--- config.mk ---
export PLATFORM = asap7
export DESIGN_NAME = cmp_pipe
export DESIGN_NICKNAME = d
export VERILOG_FILES = /design/src/rtl/cmp_pipe.sv
export SDC_FILE = /design/constraint.sdc
export NUM_CORES = 1
export LEC_CHECK = 0
export ABC_AREA = 0
export BUFFER_PORTS_ARGS = -buffer_cell BUFx4_ASAP7_75t_R
export CAP_MARGIN = 20
export CORE_UTILIZATION = 56
export CORNER = TC
export DETAILED_ROUTE_END_ITERATION = 10
export MAX_ROUTING_LAYER = M5
export PLACE_DENSITY = 0.81
export REMOVE_ABC_BUFFERS = 1
export SLEW_MARGIN = 20
export SYNTH_ARGS = -nofsm -noshare
export SYNTH_HDL_FRONTEND = slang
export SYNTH_SLANG_ARGS = --single-unit
--- constraint.sdc ---
# times in ps, capacitances in fF
create_clock -name clk -period 380 [get_ports clk]
set_input_delay 0 -clock clk [delete_from_list [all_inputs] [get_ports clk]]
set_output_delay 0 -clock clk [all_outputs]
set_load 1 [all_outputs]
--- src/rtl/cmp_pipe.sv ---
// Pipelined compare / overflow-detect unit with 1- or 2-cycle latency,
// stall/flush control and a sticky overflow flag with saturating event counter.
module cmp_pipe #(
   parameter int WIDTH = 32,
   parameter int LAT   = 1,
   parameter int CNT_W = 8
) (
   input  logic             clk,
   input  logic             reset,
   input  logic             in_valid,
   input  logic [WIDTH-1:0] c1,
   input  logic [WIDTH-1:0] c2,
   input  logic [2:0]       cmp_op,
   input  logic             stall,
   input  logic             flush,
   input  logic             clr_sticky,
   output logic             out_valid,
   output logic             cond,
   output logic             overflow,
   output logic             ovf_sticky,
   output logic [CNT_W-1:0] ovf_count
);

   localparam logic [2:0] OP_EQ    = 3'd0;
   localparam logic [2:0] OP_NE    = 3'd1;
   localparam logic [2:0] OP_LEZ   = 3'd2;
   localparam logic [2:0] OP_GTZ   = 3'd3;
   localparam logic [2:0] OP_LTZ   = 3'd4;
   localparam logic [2:0] OP_GEZ   = 3'd5;
   localparam logic [2:0] OP_ADDOV = 3'd6;
   localparam logic [2:0] OP_SUBOV = 3'd7;

   // Returns {cond, overflow}; overflow is only ever set by the add/sub modes.
   function automatic logic [1:0] evaluate(input logic [2:0] op,
                                           input logic [WIDTH-1:0] a,
                                           input logic [WIDTH-1:0] b);
      logic [WIDTH:0] s;
      logic           a_neg;
      logic           a_zero;
      a_neg    = a[WIDTH-1];
      a_zero   = (a == '0);
      s        = '0;
      evaluate = 2'b00;
      case (op)
         OP_EQ:    evaluate = {a == b, 1'b0};
         OP_NE:    evaluate = {a != b, 1'b0};
         OP_LEZ:   evaluate = {a_neg | a_zero, 1'b0};
         OP_GTZ:   evaluate = {~a_neg & ~a_zero, 1'b0};
         OP_LTZ:   evaluate = {a_neg, 1'b0};
         OP_GEZ:   evaluate = {~a_neg, 1'b0};
         OP_ADDOV: begin
            s        = {a[WIDTH-1], a} + {b[WIDTH-1], b};
            evaluate = {2{s[WIDTH] ^ s[WIDTH-1]}};
         end
         OP_SUBOV: begin
            s        = {a[WIDTH-1], a} - {b[WIDTH-1], b};
            evaluate = {2{s[WIDTH] ^ s[WIDTH-1]}};
         end
         default:  evaluate = 2'b00;
      endcase
   endfunction

   // Operation presented to the output stage this cycle.
   logic             adv_valid;
   logic [2:0]       adv_op;
   logic [WIDTH-1:0] adv_c1;
   logic [WIDTH-1:0] adv_c2;

   generate
      if (LAT == 2) begin : g_lat2
         logic             s1_valid;
         logic [2:0]       s1_op;
         logic [WIDTH-1:0] s1_c1;
         logic [WIDTH-1:0] s1_c2;

         always_ff @(posedge clk or posedge reset) begin
            if (reset) begin
               s1_valid <= 1'b0;
               s1_op    <= '0;
               s1_c1    <= '0;
               s1_c2    <= '0;
            end else if (flush) begin
               s1_valid <= 1'b0;
            end else if (!stall) begin
               s1_valid <= in_valid;
               if (in_valid) begin
                  s1_op <= cmp_op;
                  s1_c1 <= c1;
                  s1_c2 <= c2;
               end
            end
         end

         assign adv_valid = s1_valid;
         assign adv_op    = s1_op;
         assign adv_c1    = s1_c1;
         assign adv_c2    = s1_c2;
      end else begin : g_lat1
         assign adv_valid = in_valid;
         assign adv_op    = cmp_op;
         assign adv_c1    = c1;
         assign adv_c2    = c2;
      end
   endgenerate

   logic [1:0] res;
   logic       load;
   logic       load_ovf;

   assign res      = evaluate(adv_op, adv_c1, adv_c2);
   assign load     = adv_valid & ~stall & ~flush;
   assign load_ovf = load & res[0];

   always_ff @(posedge clk or posedge reset) begin
      if (reset) begin
         out_valid  <= 1'b0;
         cond       <= 1'b0;
         overflow   <= 1'b0;
         ovf_sticky <= 1'b0;
         ovf_count  <= '0;
      end else begin
         if (flush) begin
            out_valid <= 1'b0;
         end else if (!stall) begin
            out_valid <= adv_valid;
            if (adv_valid) begin
               cond     <= res[1];
               overflow <= res[0];
            end
         end
         // A clear coincident with an overflow load leaves exactly that one event counted.
         if (clr_sticky) begin
            ovf_sticky <= load_ovf;
            ovf_count  <= load_ovf ? CNT_W'(1) : '0;
         end else if (load_ovf) begin
            ovf_sticky <= 1'b1;
            if (ovf_count != '1) begin
               ovf_count <= ovf_count + CNT_W'(1);
            end
         end
      end
   end

endmodule

==> results of run 1 <==
cell families after synthesis:
| kind of cell | count (synthesis) |
|---|---|
| adder cells (fa/ha/maj) | 54 |
| flip-flops | 12 |
| XOR/XNOR | 36 |
| other | 1 |
| buffers and inverters | 65 |
| AO/OA/AOI/OAI | 83 |
| AND/OR/NAND/NOR | 127 |
layout make-up:
cell class | instances | area share, %
clock buffers | 4 | 0.722
inverters | 58 | 4.65
multi-input cells | 300 | 64.1
flip-flops and latches | 12 | 8.34
well taps | 64 | 3.42
tie cells | 12 | 0.963
repair buffers | 98 | 17.8
what timing repair did:
| item | CTS | global route |
|---|---|---|
| hold buffers | 6 | 0 |
| setup buffers | 0 | 0 |
| endpoints found under the setup margin | 0 | 0 |
| hold endpoints to repair | 15 | 0 |
worst paths after layout:
check,from,end,slack (ps),cells after the start
max,c1[19],ovf_count[7]$_DFFE_PP0P_,46,12
min,reset,out_valid$_DFFE_PP0P_,3,3
max reg2reg,ovf_count[2]$_DFFE_PP0P_,ovf_count[4]$_DFFE_PP0P_,88,6
min reg2reg,ovf_count[7]$_DFFE_PP0P_,ovf_count[7]$_DFFE_PP0P_,62,1
max in group asynchronous,reset,ovf_count[4]$_DFFE_PP0P_,353,3
min in group clk,clr_sticky,ovf_count[7]$_DFFE_PP0P_,3,4
sequential cells by signal (all words and copies together), names as in the netlist:
name,flops
cond,1
out_valid,1
overflow,1
ovf_count,8
ovf_sticky,1
metrics by stage:
step	setup slack [ps]	area, µm²	hold WS (ps)
3_3_place_gp	4.07	53.7	20.5
4_1_cts	47.6	54.5	3.17
5_1_grt	39.1	54.5	2.67
3_5_place_dp	-1.17	53.7	21.0
2_1_floorplan	39.1	42.6	-5.39
6_report	45.5	54.5	2.68
cells in the mapped netlist (3+ instances only):
library cell   n
INVx1         58
MAJx2         54
AND2x2        39
AO21x1        27
XOR2x2        18
AND3x1        15
XNOR2x2       15
OA211x2       13
OA21x2        13
DFFASRHQNx1   12
NOR2x1        12
OR3x1         12
AO221x1       11
OR2x2         10
OR4x1         10
OR5x1          7
AND4x1         6
AOI21x1        4
NAND2x1        4
NOR3x1         4
AND4x2         3
AO31x2         3
BUFx4f         3
power groups by stage:
stage,Sequential [mW],Clock [mW],Combinational (mW)
3_3_place_gp,0.0249,0,0.136
3_5_place_dp,0.0249,0,0.137
6_report,0.0242,0.0295,0.138
4_1_cts,0.0242,0.0297,0.138
5_1_grt,0.0242,0.0304,0.144
2_1_floorplan,0.0248,0,0.0902
critical path, cell delays in order:
cell     delay [ps]
BUFx4            28
AO21x1           23
OA211x2          36
OA21x2           24
AO221x1          27
AO221x1          32
MAJx2            29
AO21x1           23
XNOR2x2          31
AOI22x1          31
OR5x1            58
AOI21x1          14
layer usage:
layer / vias up / wire [µm]
M1: 1546 / -
M4: 47 / 85
M2: 2023 / 357
M5: 0 / 44
M3: 219 / 448
M6: 0 / 0
M7: - / 0
==> flow_summary.json, run 1 <==
{
  "cts_inserted_buffers": 3,
  "synth_top_area_share_pct": 16.6,
  "cp-start-kind": "input port",
  "seq_power_share_pct": 12.6,
  "synth_comb_area_leader": "simple AND/OR/NAND/NOR gates",
  "vdd_ir_drop_max_mv": 1.21,
  "slew_violations": 0,
  "crit_fanout": 11,
  "gr-usage-m4_pct": 1.83,
  "antennaDiodeCount": 0,
  "switching_share_pct": 38.0,
  "synth_seq_area_share_pct": 10.6,
  "seq_area_um2": 4.55,
  "pwr-share-clk_pct": 15.4,
  "final_cell_mix": "BUFx4 (84), INVx1 (58), MAJx2 (54), AND2x2 (39), AO21x1 (27)",
  "clk_latency_ps": 41,
  "synth-adder-area-share_pct": 16.6,
  "finalSetupViolCount": 0,
  "first_pass_iters": 4,
  "gp_congestion": 0.623,
  "grt_usage_pct": 12.8,
  "worst_slew_pin_slew_ps": 102,
  "fin_nets": 558,
  "routed_wl_um": 935,
  "rsz0062_at_grt": "false",
  "synth_flop_cell": "DFFASRHQNx1",
  "path_class": "input port to flop",
  "drc": 0,
  "port-buffer-count": 84,
  "grt.busiest_layer": "M2",
  "yosysUniqueCellTypes": 44,
  "yosys_warnings": 1,
  "synth-compound-area-share_pct": 22.6,
  "maxCapViolations": 0,
  "cts_sinks": 12,
  "setup_tns_ps": 0,
  "synthArstFlopShare_pct": 100,
  "p_switching_mw": 0.0731,
  "ys_seq_elements": 12,
  "grt-ovfl-total": 0,
  "grtUsagem2_pct": 22.7,
  "synth_xor_area_share_pct": 13.6,
  "fmax_ghz": 2.99,
  "layoutNonFillerInstCount": 548,
  "p_int_mw": 0.119,
  "layout_commonest_cell": "BUFx4",
  "finalCritPeriodShare_pct": 88.0,
  "multi_input_area_um2": 34.9,
  "clock-skew-final_ps": 3.32,
  "die_area_um2": 115,
  "wl_per_cell_um": 1.71,
  "status": "finished clean",
  "die_h_um": 10.7,
  "finalHoldViolations": 0,
  "antenna_left": 0,
  "synth_top_area_cell": "MAJx2",
  "grt_pass1_wl_um": 1540,
  "layout-drive-gt1-share_pct": 57.6,
  "fin_crit_ps": 334,
  "cts_tree": "built",
  "drt_iter0_drc": 122,
  "m3_usage_pct": 20.6,
  "p_leak_nw": 45.0,
  "cts_buffer_depth": 2,
  "crit_path_end_kind": "flop",
  "via_per_inst": 7.00,
  "initial_core_util_pct": 57.0,
  "die_w_um": 10.7,
  "num_rows": 32,
  "place_inst": 538,
  "num_io_pins": 85,
  "core_area_um2": 75.1,
  "grt_max_degree": 13,
  "yosys.area_share.simple_pct": 28.8,
  "min_path_type": "input port to asynchronous set/reset pin",
  "worstPathArrival_ps": 358,
  "avgSynthCellArea_um2": 0.113,
  "root_buffer": "BUFx2",
  "cp.required_ps": 404,
  "clkTransAtPathRegs_ps": 22,
  "cts-resized-gates": 0,
  "cts_max_level": 1,
  "comb_power_share_pct": 72.1,
  "total_power_mw": 0.192,
  "area_delta_synth_final_pct": 27.4,
  "synth_area_leaders": "MAJx2 (17%), DFFASRHQNx1 (11%), AND2x2 (8.0%)",
  "netlist_area_um2": 42.8,
  "post-route-util_pct": 72.6,
  "power_density_nw_per_um2": 3520,
  "hpwl_um": 814,
  "vias": 3835,
  "grt_pass1_vias": 3617,
  "max_slew_margin_pct": 68.1,
  "netlist_instances": 378,
  "fillers": 395
}
No activity file was read; power rests on OpenSTA's default activity.
==> run 2, diff against run 1 <==
--- a/config.mk
+++ b/config.mk
@@ -6,10 +6,11 @@
 export NUM_CORES = 1
 export LEC_CHECK = 0
 export ABC_AREA = 0
-export BUFFER_PORTS_ARGS = -buffer_cell BUFx4_ASAP7_75t_R
+export BUFFER_PORTS_ARGS = -buffer_cell BUFx2_ASAP7_75t_R
 export CAP_MARGIN = 20
 export CORE_UTILIZATION = 56
 export CORNER = TC
+export CTS_BUF_LIST = BUFx2_ASAP7_75t_R
 export DETAILED_ROUTE_END_ITERATION = 10
 export MAX_ROUTING_LAYER = M5
 export PLACE_DENSITY = 0.81
==> run 2 against run 1 <==
Count of clock-buffer cells in the layout shrank 1. Sequential share of layout area shrank 0.11 points. Critical endpoint unchanged. Die area unchanged. Worst hold slack improved by 1.7 ps. Wire length is 3.2% higher. Clock power shrank 26%. Setup slack got worse by 9.0 ps. Register-to-register slack lost 3 ps. Critical path depth up 1. Fmax is 2.6% lower.
==> flow_summary.json, run 2 (synthesized netlist as in run 1, its figures left out) <==
{
  "status": "finished clean",
  "maxCapViolations": 0,
  "max_slew_margin_pct": 68.3,
  "m3_usage_pct": 22.5,
  "root_buffer": "BUFx2",
  "worst_slew_pin_slew_ps": 102,
  "gp_congestion": 0.602,
  "regToRegSetupSlack_ps": 85,
  "grt_max_degree": 13,
  "worstReg2RegEnd": "ovf_count[5]$_DFFE_PP0P_",
  "crit_fanout": 11,
  "cts_inserted_buffers": 3,
  "post-route-util_pct": 73.5,
  "routed_wl_um": 965,
  "crit_path_end_kind": "flop",
  "fillers": 428,
  "multi_input_area_um2": 34.9,
  "layout_commonest_cell": "BUFx2",
  "fin_nets": 595,
  "gr-usage-m4_pct": 1.90,
  "path_class": "input port to flop",
  "grt_pass1_vias": 3903,
  "finalSetupViolCount": 0,
  "hpwl_um": 845,
  "wl_per_cell_um": 1.65,
  "clk_latency_ps": 41,
  "largest_register": "ovf_count",
  "holdPathEnd": "out_valid$_DFFE_PP0P_",
  "layout-drive-gt1-share_pct": 60.7,
  "fmax_ghz": 2.91,
  "area_delta_synth_final_pct": 29.0,
  "clock-skew-final_ps": 2.91,
  "die_h_um": 10.7,
  "num_io_pins": 85,
  "p_leak_nw": 43.9,
  "grt_usage_pct": 13.5,
  "worstPathArrival_ps": 369,
  "seq_area_um2": 4.55,
  "finalCritPeriodShare_pct": 90.4,
  "fin_crit_ps": 344,
  "first_pass_iters": 4,
  "power_density_nw_per_um2": 3370,
  "cts_max_level": 1,
  "rsz0062_at_grt": "false",
  "die_w_um": 10.7,
  "regToRegStartpoint": "ovf_count[2]$_DFFE_PP0P_",
  "whs_path_depth": 4,
  "grtUsagem2_pct": 23.4,
  "num_rows": 32,
  "drt_iter0_drc": 80,
  "initial_core_util_pct": 57.0,
  "min_path_type": "input port to flop",
  "core_area_um2": 75.1,
  "cts_setup_buffers": 0,
  "cts_buffer_depth": 2,
  "antenna_left": 0,
  "r2r_cells": 6,
  "setup_tns_ps": 0,
  "grt-ovfl-total": 0,
  "cp-start-kind": "input port",
  "vdd_ir_drop_max_mv": 1.22,
  "vias": 4081,
  "slew_violations": 0,
  "via_per_inst": 6.98,
  "grt.busiest_layer": "M2",
  "final_cell_mix": "BUFx2 (95), INVx1 (58), MAJx2 (54), BUFx3 (42), AND2x2 (39)",
  "cts_tree": "built",
  "hold_start": "stall",
  "clkTransAtPathRegs_ps": 24,
  "cp.required_ps": 405,
  "finalHoldViolations": 0,
  "cts_sinks": 12,
  "drc": 0,
  "die_area_um2": 115,
  "antennaDiodeCount": 0,
  "grt_pass1_wl_um": 1620,
  "largest_reg_flops": 8,
  "port-buffer-count": 84
}
[run 2: cell count changes in the layout (fill, tap and decap cells not counted), sizes merged]
cell and change:
BUF +36, INV +1
[run 2: layout make-up]
type                            count  area share (%)
Tie cell                           12           0.950
Inverter                           58            4.59
Tap cell                           64            3.38
Sequential cell                    12            8.24
Multi-Input combinational cell    300            63.3
Clock inverter                      1           0.106
Clock buffer                        3           0.396
Timing Repair Buffer              135            19.1
[run 2: worst max path at each step]
| stage | slack [ps] | from | depth (start not counted) | end |
|---|---|---|---|---|
| after global placement | 10 | c1[19] | 12 | ovf_count[7]$_DFFE_PP0P_ |
| after global routing | 26 | c1[13] | 13 | ovf_count[7]$_DFFE_PP0P_ |
| after detailed placement | 5 | c1[19] | 12 | ovf_count[7]$_DFFE_PP0P_ |
| after CTS | 38 | c1[19] | 13 | ovf_count[7]$_DFFE_PP0P_ |
| after floorplan | 39 | c1[21] | 11 | ovf_count[7]$_DFFE_PP0P_ |
| final | 36 | c1[13] | 13 | ovf_count[7]$_DFFE_PP0P_ |
[run 2: critical path, cell delays in order]
cell and delay, ps:
BUFx2 21, XOR2x2 35, NOR3x2 18, AND2x4 23
AND4x2 37, AND3x1 26, AO211x2 24, AO221x1 32
XOR2x1 27, AOI22x1 34, OR5x1 56, AOI21x1 13
BUFx2 19
[run 2: where the power goes]
group / switching, mW / total, mW / internal, mW
combinational: 0.0619 / 0.140 / 0.0782
sequential: 0.000653 / 0.0242 / 0.0236
clock: 0.0131 / 0.0219 / 0.00878
total: 0.0757 / 0.186 / 0.111
[run 2: layer usage]
metal	routed length [µm]	share of wire [%]
M4	84	8.7
M3	484	50
M6	0	0
M7	0	0
M5	41	4.2
M2	354	37
[run 2: what timing repair did]
action,4_1_cts,5_1_grt
hold buffers,8,0
resized for setup,0,0
setup endpoints to repair,0,0
hold endpoints to repair,15,0
[run 2: per-stage QoR]
| step | instances | power, mW | worst slack, ps | hold WS (ps) | area (µm²) |
|---|---|---|---|---|---|
| floorplan | 382 | 0.115 | 39.1 | -5.39 | 42.6 |
| global placement | 573 | 0.162 | 9.96 | 15.9 | 54.4 |
| detailed placement | 573 | 0.163 | 4.77 | 17.0 | 54.4 |
| CTS | 585 | 0.186 | 37.9 | 3.71 | 55.2 |
| global route | 585 | 0.194 | 25.5 | 3.24 | 55.2 |
| finish | 585 | 0.186 | 36.5 | 4.38 | 55.2 |
